`config.mk`:
```
export PLATFORM = asap7
export DESIGN_NAME = fpmul_rr_arbiter_flat
export DESIGN_NICKNAME = d
export VERILOG_FILES = /design/src/rtl/fpmul_rr_arbiter_pkg.sv /design/src/rtl/fpmul_rr_arbiter_if.sv /design/src/rtl/fpmul_rr_arbiter_rr_pick.sv /design/src/rtl/fpmul_rr_arbiter.sv /design/src/flat_wrapper.sv
export SDC_FILE = /design/constraint.sdc
export NUM_CORES = 1
export LEC_CHECK = 0
export BUFFER_PORTS_ARGS = -buffer_cell BUFx2_ASAP7_75t_R
export CAP_MARGIN = 20
export CORE_AREA = 2 2 18.4 18.6
export CORNER = TC
export DETAILED_ROUTE_END_ITERATION = 16
export DIE_AREA = 0 0 20.4 20.6
export GPL_ROUTABILITY_DRIVEN = 0
export MAX_ROUTING_LAYER = M5
export PLACE_DENSITY = 0.71
export SETUP_SLACK_MARGIN = 15.0
export SLEW_MARGIN = 20
export SYNTH_ARGS = -nofsm -noshare
export SYNTH_HDL_FRONTEND = slang
export SYNTH_SLANG_ARGS = --single-unit
export TNS_END_PERCENT = 1
```
`constraint.sdc`:
```
# times in ps, capacitances in fF
create_clock -name clk -period 590 [get_ports clk]
set_input_delay 59 -clock clk [delete_from_list [all_inputs] [get_ports clk]]
set_output_delay 59 -clock clk [all_outputs]
set_load 3 [all_outputs]
```
`src/rtl/fpmul_rr_arbiter_pkg.sv`:
```
// Shared types and constants for the round-robin floating-point multiplier arbiter.
package fpmul_arb_pkg;

    localparam int          FP_W   = 32;
    localparam logic [31:0] FP_NAN = 32'h7F80_0001;

    typedef enum logic [1:0] {
        IDLE    = 2'd0,
        ISSUE   = 2'd1,
        WAIT    = 2'd2,
        DELIVER = 2'd3
    } arb_state_e;

endpackage

```
`src/rtl/fpmul_rr_arbiter_if.sv`:
```
// Requester and multiplier bus of the arbiter.
// slave = arbiter side, master = requesters plus the multiplier.
interface fpmul_rr_arbiter_if #(
    parameter int NUM_REQ = 4
);
    import fpmul_arb_pkg::*;

    logic [NUM_REQ-1:0]      req_valid;
    logic [FP_W*NUM_REQ-1:0] req_a;
    logic [FP_W*NUM_REQ-1:0] req_b;
    logic [NUM_REQ-1:0]      req_grant;
    logic [NUM_REQ-1:0]      resp_valid;
    logic [FP_W-1:0]         resp_y;
    logic                    mul_start;
    logic [FP_W-1:0]         mul_a;
    logic [FP_W-1:0]         mul_b;
    logic                    mul_ready;
    logic                    mul_busy;
    logic [FP_W-1:0]         mul_y;

    modport slave (
        input  req_valid, req_a, req_b, mul_ready, mul_busy, mul_y,
        output req_grant, resp_valid, resp_y, mul_start, mul_a, mul_b
    );

    modport master (
        output req_valid, req_a, req_b, mul_ready, mul_busy, mul_y,
        input  req_grant, resp_valid, resp_y, mul_start, mul_a, mul_b
    );

endinterface

```
`src/rtl/fpmul_rr_arbiter_rr_pick.sv`:
```
// Combinational round-robin selector: the first asserted request searching
// upward from rr_ptr+1, wrapping modulo NUM_REQ.
module rr_pick #(
    parameter int NUM_REQ = 4,
    parameter int IDX_W   = $clog2(NUM_REQ)
) (
    input  logic [NUM_REQ-1:0] i_req,
    input  logic [IDX_W-1:0]   i_rr_ptr,
    output logic [IDX_W-1:0]   o_winner,
    output logic               o_any
);

    logic [IDX_W-1:0] w_idx;
    logic             w_found;

    assign o_any = |i_req;

    // Rotating priority search starting just after the last winner.
    always_comb begin
        o_winner = '0;
        w_found  = 1'b0;
        w_idx    = '0;
        for (int k = 1; k <= NUM_REQ; k++) begin
            w_idx = IDX_W'((int'(i_rr_ptr) + k) % NUM_REQ);
            if (!w_found && i_req[w_idx]) begin
                w_found  = 1'b1;
                o_winner = w_idx;
            end else begin
                w_found  = w_found;
            end
        end
    end

endmodule

```
`src/rtl/fpmul_rr_arbiter.sv`:
```
// Round-robin arbiter sharing one single-issue FP multiplier among NUM_REQ
// requesters. Operands are latched at grant; one multiplication in flight.
// Optional watchdog in WAIT enabled by defining FPMUL_ARB_TIMEOUT_EN.
module fpmul_rr_arbiter
    import fpmul_arb_pkg::*;
#(
    parameter int NUM_REQ        = 4,
    parameter int IDX_W          = $clog2(NUM_REQ),
    parameter int TIMEOUT_CYCLES = 64
) (
    input  logic               clk,
    input  logic               reset,
    fpmul_rr_arbiter_if.slave  bus,
    output logic [IDX_W-1:0]   cur_idx
`ifdef FPMUL_ARB_TIMEOUT_EN
    ,
    output logic               timeout_err
`endif
);

    localparam logic [IDX_W-1:0] PTR_RST = IDX_W'(NUM_REQ - 1);

    arb_state_e       r_state, w_state_nxt;
    logic [IDX_W-1:0] r_rr_ptr, r_cur_idx, w_win;
    logic             w_any, w_go, w_ready_ok, w_tout;
    logic             r_first;
    logic [NUM_REQ-1:0] r_grant, r_resp_valid, w_grant_nxt, w_resp_valid_nxt;
    logic             r_mul_start, w_start_nxt;
    logic             r_timeout_err, w_terr_nxt;
    logic [FP_W-1:0]  r_mul_a, r_mul_b, r_resp_y;
    logic [FP_W-1:0]  w_a_arr [NUM_REQ];
    logic [FP_W-1:0]  w_b_arr [NUM_REQ];

    for (genvar g = 0; g < NUM_REQ; g++) begin : g_slice
        assign w_a_arr[g] = bus.req_a[g*FP_W +: FP_W];
        assign w_b_arr[g] = bus.req_b[g*FP_W +: FP_W];
    end

    rr_pick #(.NUM_REQ(NUM_REQ), .IDX_W(IDX_W)) u_pick (
        .i_req    (bus.req_valid),
        .i_rr_ptr (r_rr_ptr),
        .o_winner (w_win),
        .o_any    (w_any)
    );

    // A stale ready from a multiplier that was not reset always comes with
    // busy=1, so requiring both low keeps it from being taken as a new result.
    assign w_go       = w_any & ~bus.mul_busy & ~bus.mul_ready;
    assign w_ready_ok = ~r_first & bus.mul_ready;

`ifdef FPMUL_ARB_TIMEOUT_EN
    localparam int CNT_W = $clog2(TIMEOUT_CYCLES + 1);
    logic [CNT_W-1:0] r_wd_cnt;
    logic             r_tout_flag;

    assign w_tout = (r_state == WAIT) & ~w_ready_ok &
                    (r_wd_cnt == CNT_W'(TIMEOUT_CYCLES - 1));

    // Watchdog: counts WAIT cycles and remembers a timeout until DELIVER.
    always_ff @(posedge clk) begin
        if (reset) begin
            r_wd_cnt    <= '0;
            r_tout_flag <= 1'b0;
        end else if (r_state == WAIT) begin
            r_wd_cnt    <= r_wd_cnt + CNT_W'(1);
            r_tout_flag <= w_tout;
        end else begin
            r_wd_cnt    <= '0;
            r_tout_flag <= r_tout_flag;
        end
    end
`else
    assign w_tout = 1'b0;
`endif

    // State register.
    always_ff @(posedge clk) begin
        if (reset) begin
            r_state <= IDLE;
        end else begin
            r_state <= w_state_nxt;
        end
    end

    // Next-state logic.
    always_comb begin
        w_state_nxt = r_state;
        case (r_state)
            IDLE:    if (w_go) w_state_nxt = ISSUE; else w_state_nxt = IDLE;
            ISSUE:   w_state_nxt = WAIT;
            WAIT:    if (w_ready_ok || w_tout) w_state_nxt = DELIVER; else w_state_nxt = WAIT;
            DELIVER: w_state_nxt = IDLE;
            default: w_state_nxt = IDLE;
        endcase
    end

    // Output decode: next values of the registered one-cycle pulses.
    always_comb begin
        w_grant_nxt      = '0;
        w_resp_valid_nxt = '0;
        w_start_nxt      = 1'b0;
        w_terr_nxt       = 1'b0;
        case (r_state)
            IDLE:    if (w_go) w_grant_nxt[w_win] = 1'b1; else w_grant_nxt = '0;
            ISSUE:   w_start_nxt = 1'b1;
            WAIT:    w_start_nxt = 1'b0;
            DELIVER: begin
                w_resp_valid_nxt[r_cur_idx] = 1'b1;
`ifdef FPMUL_ARB_TIMEOUT_EN
                w_terr_nxt = r_tout_flag;
`endif
            end
            default: w_start_nxt = 1'b0;
        endcase
    end

    // Registered handshake pulses.
    always_ff @(posedge clk) begin
        if (reset) begin
            r_grant       <= '0;
            r_resp_valid  <= '0;
            r_mul_start   <= 1'b0;
            r_timeout_err <= 1'b0;
        end else begin
            r_grant       <= w_grant_nxt;
            r_resp_valid  <= w_resp_valid_nxt;
            r_mul_start   <= w_start_nxt;
            r_timeout_err <= w_terr_nxt;
        end
    end

    // Datapath: operand latch at grant, pointer update, result capture.
    always_ff @(posedge clk) begin
        if (reset) begin
            r_mul_a   <= '0;
            r_mul_b   <= '0;
            r_cur_idx <= '0;
            r_rr_ptr  <= PTR_RST;
            r_resp_y  <= '0;
            r_first   <= 1'b0;
        end else begin
            r_first <= (r_state == ISSUE);
            if (r_state == IDLE && w_go) begin
                r_mul_a   <= w_a_arr[w_win];
                r_mul_b   <= w_b_arr[w_win];
                r_cur_idx <= w_win;
                r_rr_ptr  <= w_win;
            end
            if (r_state == WAIT && w_ready_ok) begin
                r_resp_y <= bus.mul_y;
            end else if (w_tout) begin
                r_resp_y <= FP_NAN;
            end
        end
    end

    assign bus.req_grant  = r_grant;
    assign bus.resp_valid = r_resp_valid;
    assign bus.resp_y     = r_resp_y;
    assign bus.mul_start  = r_mul_start;
    assign bus.mul_a      = r_mul_a;
    assign bus.mul_b      = r_mul_b;
    assign cur_idx        = r_cur_idx;
`ifdef FPMUL_ARB_TIMEOUT_EN
    assign timeout_err    = r_timeout_err;
`else
    logic w_unused_terr;
    assign w_unused_terr  = r_timeout_err;
`endif

endmodule

```
`src/flat_wrapper.sv`:
```
// flat-port wrapper written by rule: the top's interface ports become plain ports
module fpmul_rr_arbiter_flat import fpmul_arb_pkg::*;
#(
    parameter int NUM_REQ        = 4,
    parameter int IDX_W          = $clog2(NUM_REQ),
    parameter int TIMEOUT_CYCLES = 64
)
  (clk, reset, cur_idx, bus_req_valid, bus_req_a, bus_req_b, bus_mul_ready, bus_mul_busy, bus_mul_y, bus_req_grant, bus_resp_valid, bus_resp_y, bus_mul_start, bus_mul_a, bus_mul_b);
  fpmul_rr_arbiter_if #(.NUM_REQ(NUM_REQ)) bus_i ();
  input  logic clk;
  input  logic reset;
  output logic [IDX_W-1:0] cur_idx;
  input wire logic [$bits(bus_i.req_valid)-1:0] bus_req_valid;
  input wire logic [$bits(bus_i.req_a)-1:0] bus_req_a;
  input wire logic [$bits(bus_i.req_b)-1:0] bus_req_b;
  input wire logic [$bits(bus_i.mul_ready)-1:0] bus_mul_ready;
  input wire logic [$bits(bus_i.mul_busy)-1:0] bus_mul_busy;
  input wire logic [$bits(bus_i.mul_y)-1:0] bus_mul_y;
  output wire logic [$bits(bus_i.req_grant)-1:0] bus_req_grant;
  output wire logic [$bits(bus_i.resp_valid)-1:0] bus_resp_valid;
  output wire logic [$bits(bus_i.resp_y)-1:0] bus_resp_y;
  output wire logic [$bits(bus_i.mul_start)-1:0] bus_mul_start;
  output wire logic [$bits(bus_i.mul_a)-1:0] bus_mul_a;
  output wire logic [$bits(bus_i.mul_b)-1:0] bus_mul_b;
  assign bus_i.req_valid = bus_req_valid;
  assign bus_i.req_a = bus_req_a;
  assign bus_i.req_b = bus_req_b;
  assign bus_i.mul_ready = bus_mul_ready;
  assign bus_i.mul_busy = bus_mul_busy;
  assign bus_i.mul_y = bus_mul_y;
  assign bus_req_grant = bus_i.req_grant;
  assign bus_resp_valid = bus_i.resp_valid;
  assign bus_resp_y = bus_i.resp_y;
  assign bus_mul_start = bus_i.mul_start;
  assign bus_mul_a = bus_i.mul_a;
  assign bus_mul_b = bus_i.mul_b;
  fpmul_rr_arbiter #(.NUM_REQ(NUM_REQ), .IDX_W(IDX_W), .TIMEOUT_CYCLES(TIMEOUT_CYCLES)) u_core (.clk(clk), .reset(reset), .bus(bus_i), .cur_idx(cur_idx));
endmodule
```
==> results.toml, run 1 <==
[power]
p_leak_nw = 127
p_per_area_nw_per_um2 = 4570
ir_drop_v = 0.00209

[synthesis]
ys.flop_type = "DFFHQNx1"
synth_top_area_cell = "DFFHQNx1"
syn_area_sq_um = 92.5
ys_seq_elements = 111
ys_seq_area_share_pct = 35.0
synthCells = 814
ys_warn_count = 1
synth_area_leaders = "DFFHQNx1 35%, AND3x1 11%, AND2x2 6.7%"
synth-async-reset-ratio_pct = 0
synth_nets = 1110
syn_avg_cell_area_sq_um = 0.114
yosysUniqueCellTypes = 25
synth_top_area_share_pct = 35.0

[run]
maxCapViolCount = 0

[layout]
diodes = 0
finalNetCount = 1454
stdcell_area_sq_um = 123
layout-drive-gt1-share_pct = 49.7
final_cell_mix = "402 x BUFx2, 115 x INVx1, 111 x AND3x1, 111 x DFFHQNx1, 71 x AND2x2"
final_common_cell = "BUFx2"
syn2layout_area_growth_pct = 33.4
stdcell_count = 1283

[placement]
place_area_sq_um = 120
hpwlAfterDp_mm = 2.72
pre_cts_slack_ps = 178
dpl.cell_count = 1267
port_buffers = 402

[sta]
setup_violations = 0
rsz0062_at_grt = "false"
min_period_ps = 406
worst_pin_slew_ps = 236
setup-tns-final_ps = 0
max_clock_freq_ghz = 2.46
hold_viol = 0
hold-worst-slack_ps = 2.14
finalClockSkew_ps = 7.10
fin_crit_sh_pct = 68.8
worst_slack_ps = 184
finalMaxSlewViolations = 0
slew_headroom_pct = 26.3

[global_route]
overflow = 0
grt_pass1_vias = 8527
grt_usage_pct = 12.6
grt_pass1_wl_mm = 5.04
grt_max_degree = 122

[routing]
drtIter0Drc = 182
drc = 0
vias = 9193
drt-vias-per-instance = 7.17
detail-route-antenna-nets = 0
wirelength_mm = 3.55
wl_per_cell_um = 2.77
route.m4.wl_um = 561
drt-m2-wl_mm = 1.14
dr_wl_m3_mm = 1.36
drt_first_pass_iters = 4

[cts]
clk_path_buf_depth = 2
clkSlewWorstSetupHoldPaths_ps = 38
cts_sinks = 111
clock_latency_ps = 72
cts_root_buf = "BUFx4"
cts_tree = "done"
postCtsHoldBufs = 0
cts-buffers-inserted = 9
htree_num_levels = 3
ctsResizeCount = 0
postCtsSetupBuffers = 0

[setup_path]
critPathArrivalTime_ps = 465
cp-end-kind = "flip-flop"
max_stage_delay_ps = 81
crit_slowest_cell = "BUFx3"
crit_chain = "AO22x1, NAND2x1, NAND2x1, BUFx3, AND3x1, OR3x1"
reg2reg_depth = 6
crit_fanout = 87
critPathKind = "reg2reg"
crit_required_ps = 649
start_kind = "flip-flop"
crit_path_frequent_cell = "NAND2x1"

[floorplanning]
die_x_um = 20.4
initial_core_util_pct = 35.0
die_area_sq_um = 420
coreArea_sq_um = 264
io_pins = 403
fp.dieH_um = 20.6
row_count = 60

[min_path]
hp-class = "in2reg"
holdPathStages = 2

[outcome]
status = "complete, no violations"
-- metrics by stage --
step / power (mW) / util (%)
2_1_floorplan: 0.358 / -
3_5_place_dp: 0.415 / 45.5
4_1_cts: 0.566 / 46.7
5_1_grt: 0.580 / 46.7
3_3_place_gp: 0.415 / 45.5
6_report: 0.563 / 46.7
-- layout make-up --
| class | count | area [sq um] |
|---|---|---|
| sequential | 111 | 32.4 |
| clock buffer | 12 | 1.91 |
| fill | 1441 | 141 |
| inverter | 116 | 5.09 |
| timing repair buffer | 412 | 30.2 |
| multi-input combinational | 508 | 49.0 |
| clock inverter | 4 | 1.20 |
| tap | 120 | 3.50 |
-- cell families after synthesis --
kind of cell / share of synthesized area (%)
AOI/OAI and AO/OA: 19.7
buffers and inverters: 11.9
and+or+nand+nor: 33.1
xor gates and xnor gates: 0.173
DFF: 35.0
-- critical path: cells and delay by family (launching register included) --
family                 cells  cell delay [ps]
AOI/OAI and AO/OA          1               38
and+or+nand+nor            4              159
DFF                        1               76
buffers and inverters      1               81
-- cells in the mapped netlist (3+ instances only) --
master and n:
AND3x1 111, DFFHQNx1 111, NOR2x1 5, AND4x1 44, AOI21x1 3, BUFx2 65
AO21x1 43, NAND2x1 34, OR3x1 43, OR4x1 25, OA211x2 32, AND2x2 71
BUFx3 14, INVx1 116, AO32x1 43, OA21x2 43
-- routing by layer --
| metal | up-vias | GRT usage (%) | part of all wire [%] |
|---|---|---|---|
| M1 | 3530 | - | - |
| M2 | 4617 | 18.6 | 32 |
| M3 | 760 | 15.7 | 38 |
| M4 | 286 | 6.52 | 16 |
| M5 | 0 | 7.73 | 14 |
| M6 | 0 | - | 0 |
| M7 | - | - | 0 |
-- report_power, final --
| part | internal (mW) | total [mW] | switching [mW] |
|---|---|---|---|
| logic | 0.0723 | 0.151 | 0.0788 |
| registers | 0.246 | 0.253 | 0.00658 |
| clock network | 0.0709 | 0.159 | 0.0882 |
-- sequential cells by signal, summed over array words and instances, names as in the netlist --
signal,flops
u_core.bus.mul_a,32
u_core.bus.mul_b,32
u_core.bus.resp_y,32
u_core.bus.req_grant,4
u_core.bus.resp_valid,4
u_core.cur_idx,2
u_core.r_rr_ptr,2
u_core.r_state,2
u_core.r_first,1
-- final timing paths --
| path | start | endpoint | slack, ps |
|---|---|---|---|
| hold reg to reg | u_core.cur_idx[1] | u_core.bus.resp_valid[3] | 58 |
| hold / removal | reset | u_core.r_state[0] | 2 |
| setup / recovery | u_core.r_rr_ptr[0] | u_core.bus.mul_b[1] | 184 |
| setup reg to reg | u_core.r_rr_ptr[0] | u_core.bus.mul_b[1] | 184 |
No activity file was read; power rests on OpenSTA's default activity.
==> inputs of run 2 (changes only) <==
--- a/config.mk
+++ b/config.mk
@@ -13,7 +13,7 @@
 export DIE_AREA = 0 0 20.4 20.6
 export GPL_ROUTABILITY_DRIVEN = 0
 export MAX_ROUTING_LAYER = M5
-export PLACE_DENSITY = 0.71
+export PLACE_DENSITY = 0.73
 export SETUP_SLACK_MARGIN = 15.0
 export SLEW_MARGIN = 20
 export SYNTH_ARGS = -nofsm -noshare
==> constraint.sdc (replaced) <==
# times in ps, capacitances in fF
create_clock -name clk -period 370 [get_ports clk]
set_input_delay 37 -clock clk [delete_from_list [all_inputs] [get_ports clk]]
set_output_delay 37 -clock clk [all_outputs]
set_load 3 [all_outputs]
==> results.toml, run 2 (synthesis results as in run 1) <==
[layout]
diodes = 0
final_cell_mix = "445 x BUFx2, 115 x INVx1, 111 x AND3x1, 111 x DFFHQNx1, 71 x AND2x2"
final_common_cell = "BUFx2"
layout-drive-gt1-share_pct = 51.9
stdcell_count = 1335
stdcell_area_sq_um = 127
syn2layout_area_growth_pct = 37.4
finalNetCount = 1506

[placement]
port_buffers = 402
place_area_sq_um = 121
dpl.cell_count = 1276
hpwlAfterDp_mm = 2.77

[routing]
detail-route-antenna-nets = 0
drtIter0Drc = 219
wl_per_cell_um = 2.69
drt-vias-per-instance = 7.07
drt_first_pass_iters = 4
vias = 9442
wirelength_mm = 3.60
drc = 0

[sta]
finalMaxSlewViolations = 0
setup_violations = 0
fin_crit_sh_pct = 88.2
min_period_ps = 326
hold_viol = 0
finalClockSkew_ps = 5.22
rsz0062_at_grt = "false"
max_clock_freq_ghz = 3.06
slew_headroom_pct = 44.5
setup-tns-final_ps = 0
worst_pin_slew_ps = 178

[global_route]
grt_pass1_wl_mm = 5.12
grt_pass1_vias = 8604
overflow = 0
grt_usage_pct = 12.7
grt_max_degree = 89

[floorplanning]
initial_core_util_pct = 35.0
die_area_sq_um = 420
fp.dieH_um = 20.6
coreArea_sq_um = 264
row_count = 60
die_x_um = 20.4
io_pins = 403

[setup_path]
cp-end-kind = "flip-flop"
worst-r2r-setup-slack_ps = 44
crit_required_ps = 429
critPathKind = "reg2reg"
start_kind = "flip-flop"
critPathArrivalTime_ps = 385
crit_fanout = 75

[min_path]
hp-class = "in2reg"

[power]
ir_drop_v = 0.00409
p_leak_nw = 132
total_power_mw = 0.887
p_per_area_nw_per_um2 = 6980

[cts]
postCtsSetupBuffers = 0
cts-buffers-inserted = 9
cts_sinks = 111
clkSlewWorstSetupHoldPaths_ps = 41
cts_root_buf = "BUFx4"
ctsResizeCount = 0
clk_path_buf_depth = 2
postCtsHoldBufs = 37
htree_num_levels = 3
cts_tree = "done"
clock_latency_ps = 70

[run]
maxCapViolCount = 0

[outcome]
status = "complete, no violations"
[run 2: changes by cell type in the layout (fill, tap and decap cells not counted)]
cell	delta
BUFx10	+1
BUFx4f	-1
INVx5	+2
BUFx2	+43
INVx8	+1
BUFx24	-1
BUFx6f	+4
CKINVDCx8	+1
BUFx3	+4
CKINVDCx6p67	-2
[run 2: cell type report]
| class | instances | area [sq um] |
|---|---|---|
| inverters | 116 | 5.09 |
| well taps | 120 | 3.50 |
| flip-flops and latches | 111 | 32.4 |
| repair buffers | 464 | 34.5 |
| multi-input cells | 508 | 49.0 |
| clock buffers | 10 | 1.36 |
| clock inverters | 6 | 1.17 |
| fillers | 1427 | 137 |
[run 2: worst paths after layout]
check             depth (start not counted)                        to              start
setup / recovery                          7      u_core.bus.mul_a[20]  u_core.r_state[0]
hold / removal                            3      u_core.bus.mul_b[15]      bus_req_b[15]
setup reg to reg                          7      u_core.bus.mul_a[20]  u_core.r_state[0]
hold reg to reg                           1  u_core.bus.resp_valid[3]  u_core.cur_idx[1]
[run 2: per-stage QoR]
step | hold WS, ps | util [%] | setup slack [ps]
after global routing | 0.0578 | 48.1 | 32.0
after detailed placement | 60.6 | 45.9 | 41.4
after floorplan | 31.7 | - | 62.8
after global placement | 59.5 | 45.9 | 45.5
after CTS | 0.199 | 47.9 | 51.1
final | 2.03 | 48.1 | 43.7
[run 2: per-layer routing]
| layer | part of all wire, % | global-route usage, % | wire, um |
|---|---|---|---|
| M6 | 0 | - | 0 |
| M4 | 15 | 6.06 | 553 |
| M3 | 38 | 15.6 | 1380 |
| M5 | 13 | 7.27 | 454 |
| M7 | 0 | - | 0 |
| M2 | 34 | 20.2 | 1210 |
[run 2: critical path: stages, from the launching register on]
cell      delay (ps)
DFFHQNx1          59
AND2x2            30
AND4x1            42
AND3x1            36
BUFx6f            41
AND4x1            41
AO21x1            20
OR3x1             17
[run 2: power breakdown]
part	switching, mW	total, mW	internal (mW)
Combinational	0.131	0.255	0.124
Clock	0.144	0.229	0.0853
Sequential	0.00988	0.403	0.393
Total	0.285	0.887	0.602
==> inputs of run 3 (changes only) <==
--- a/config.mk
+++ b/config.mk
@@ -5,7 +5,7 @@
 export SDC_FILE = /design/constraint.sdc
 export NUM_CORES = 1
 export LEC_CHECK = 0
-export BUFFER_PORTS_ARGS = -buffer_cell BUFx2_ASAP7_75t_R
+export BUFFER_PORTS_ARGS = -buffer_cell BUFx4_ASAP7_75t_R
 export CAP_MARGIN = 20
 export CORE_AREA = 2 2 18.4 18.6
 export CORNER = TC
@@ -15,6 +15,7 @@
 export MAX_ROUTING_LAYER = M5
 export PLACE_DENSITY = 0.73
 export SETUP_SLACK_MARGIN = 15.0
+export SKIP_LAST_GASP = 1
 export SLEW_MARGIN = 20
 export SYNTH_ARGS = -nofsm -noshare
 export SYNTH_HDL_FRONTEND = slang
==> results.toml, run 3 (synthesis results as in run 1) <==
[outcome]
status = "complete, no violations"

[cts]
cts_sinks = 111
ctsResizeCount = 0
htree_num_levels = 3
clock_latency_ps = 71
clk_path_buf_depth = 2
cts-buffers-inserted = 9
clkSlewWorstSetupHoldPaths_ps = 37
cts_tree = "done"
cts_root_buf = "BUFx4"

[floorplanning]
die_x_um = 20.4
fp.dieH_um = 20.6
coreArea_sq_um = 264
die_area_sq_um = 420
row_count = 60
initial_core_util_pct = 35.0
io_pins = 403

[sta]
max_clock_freq_ghz = 2.76
setup-tns-final_ps = 0
fin_crit_sh_pct = 98.0
setup_violations = 0
worst_slack_ps = 7.30
rsz0062_at_grt = "false"
hold_viol = 0
worst_pin_slew_ps = 205
finalMaxSlewViolations = 0
finalClockSkew_ps = 6.68
slew_headroom_pct = 36.0
min_period_ps = 363

[setup_path]
critPathArrivalTime_ps = 422
cp_num_cells = 7
critPathTopFamily = "simple AND/OR/NAND/NOR gates"
crit_required_ps = 429
crit_chain = "AND2x2, AND4x1, AND3x1, BUFx10, AND2x2, AO21x1, OR3x1"
critPathKind = "reg2reg"
critical_path_buf_inv_count = 1
reg2reg_depth = 7
crit_path_frequent_cell = "AND2x2"
max_stage_delay_ps = 72
start_kind = "flip-flop"
crit_fanout = 90
cp-end-kind = "flip-flop"
crit_slowest_cell = "DFFHQNx1"

[layout]
layout-drive-gt1-share_pct = 51.5
syn2layout_area_growth_pct = 49.5
finalNetCount = 1497
final_cell_mix = "411 x BUFx4, 115 x INVx1, 111 x AND3x1, 111 x DFFHQNx1, 71 x AND2x2"
stdcell_count = 1326
fillers = 1425
final_common_cell = "BUFx4"
diodes = 0

[routing]
drc = 0
wirelength_mm = 3.70
drt_first_pass_iters = 4
detail-route-antenna-nets = 0
wl_per_cell_um = 2.79
vias = 9284
drt-vias-per-instance = 7.00
drtIter0Drc = 227

[placement]
dpl.cell_count = 1272
pre_cts_slack_ps = 41.4
port_buffers = 402
hpwlAfterDp_mm = 2.84

[power]
p_leak_nw = 155
ir_drop_v = 0.00283
p_per_area_nw_per_um2 = 6740
total_power_mw = 0.931

[min_path]
holdPathStages = 3
hp-class = "in2reg"

[global_route]
grt_pass1_vias = 8819
grt_pass1_wl_mm = 5.29
grt_max_degree = 96
overflow = 0
grt_usage_pct = 13.2

[run]
maxCapViolCount = 0
run 3: path summary, 6_finish.rpt:
check / endpoint / slack, ps / from
worst min-delay path: u_core.bus.mul_b[23] / 10 / bus_req_b[55]
worst min register to register: u_core.bus.resp_valid[3] / 60 / u_core.cur_idx[1]
worst max register to register: u_core.bus.mul_a[26] / 7 / u_core.r_state[0]
worst max-delay path: u_core.bus.mul_a[26] / 7 / u_core.r_state[0]
run 3: layout make-up:
cell class	instances	area (sq um)	area share [%]
flip-flops and latches	111	32.4	23.4
well taps	120	3.50	2.53
clock inverters	5	1.24	0.897
repair buffers	455	45.5	32.9
inverters	116	5.09	3.68
multi-input cells	508	49.0	35.5
clock buffers	11	1.47	1.07
run 3: per-layer routing:
metal  wire [um]  global-route usage [%]  vias up
M1             -                       -     3616
M2          1230                    20.4     4645
M3          1420                    16.3      756
M4           568                    6.33      267
M5           478                    7.78        0
M6             0                       -        0
M7             0                       -        -
run 3: worst reg2reg max path, delay by kind of cell, from the launching register on:
kind	cells	stage delay, ps
buf+inv	1	33
flops	1	72
compound gates	1	19
simple gates	5	228
run 3: where the power goes:
part           internal, mW  switching [mW]  leakage, nW
Combinational         0.168           0.130          128
Sequential            0.393          0.0103         24.6
Clock                0.0877           0.143         2.77
run 3: metrics by stage:
| stage | instance area (sq um) | hold WS [ps] | utilization (%) |
|---|---|---|---|
| 4_1_cts | 138 | 0.0429 | 52.1 |
| 3_3_place_gp | 133 | 60.0 | 50.2 |
| 3_5_place_dp | 133 | 61.5 | 50.2 |
| 2_1_floorplan | 92.5 | 31.7 | - |
| 5_1_grt | 138 | 5.20 | 52.3 |
| 6_report | 138 | 10.2 | 52.3 |
run 3: what timing repair did:
item,in CTS,in global routing
hold buffers,32,2
setup buffers,0,4
setup endpoints to repair,0,14
hold endpoints to repair,34,2
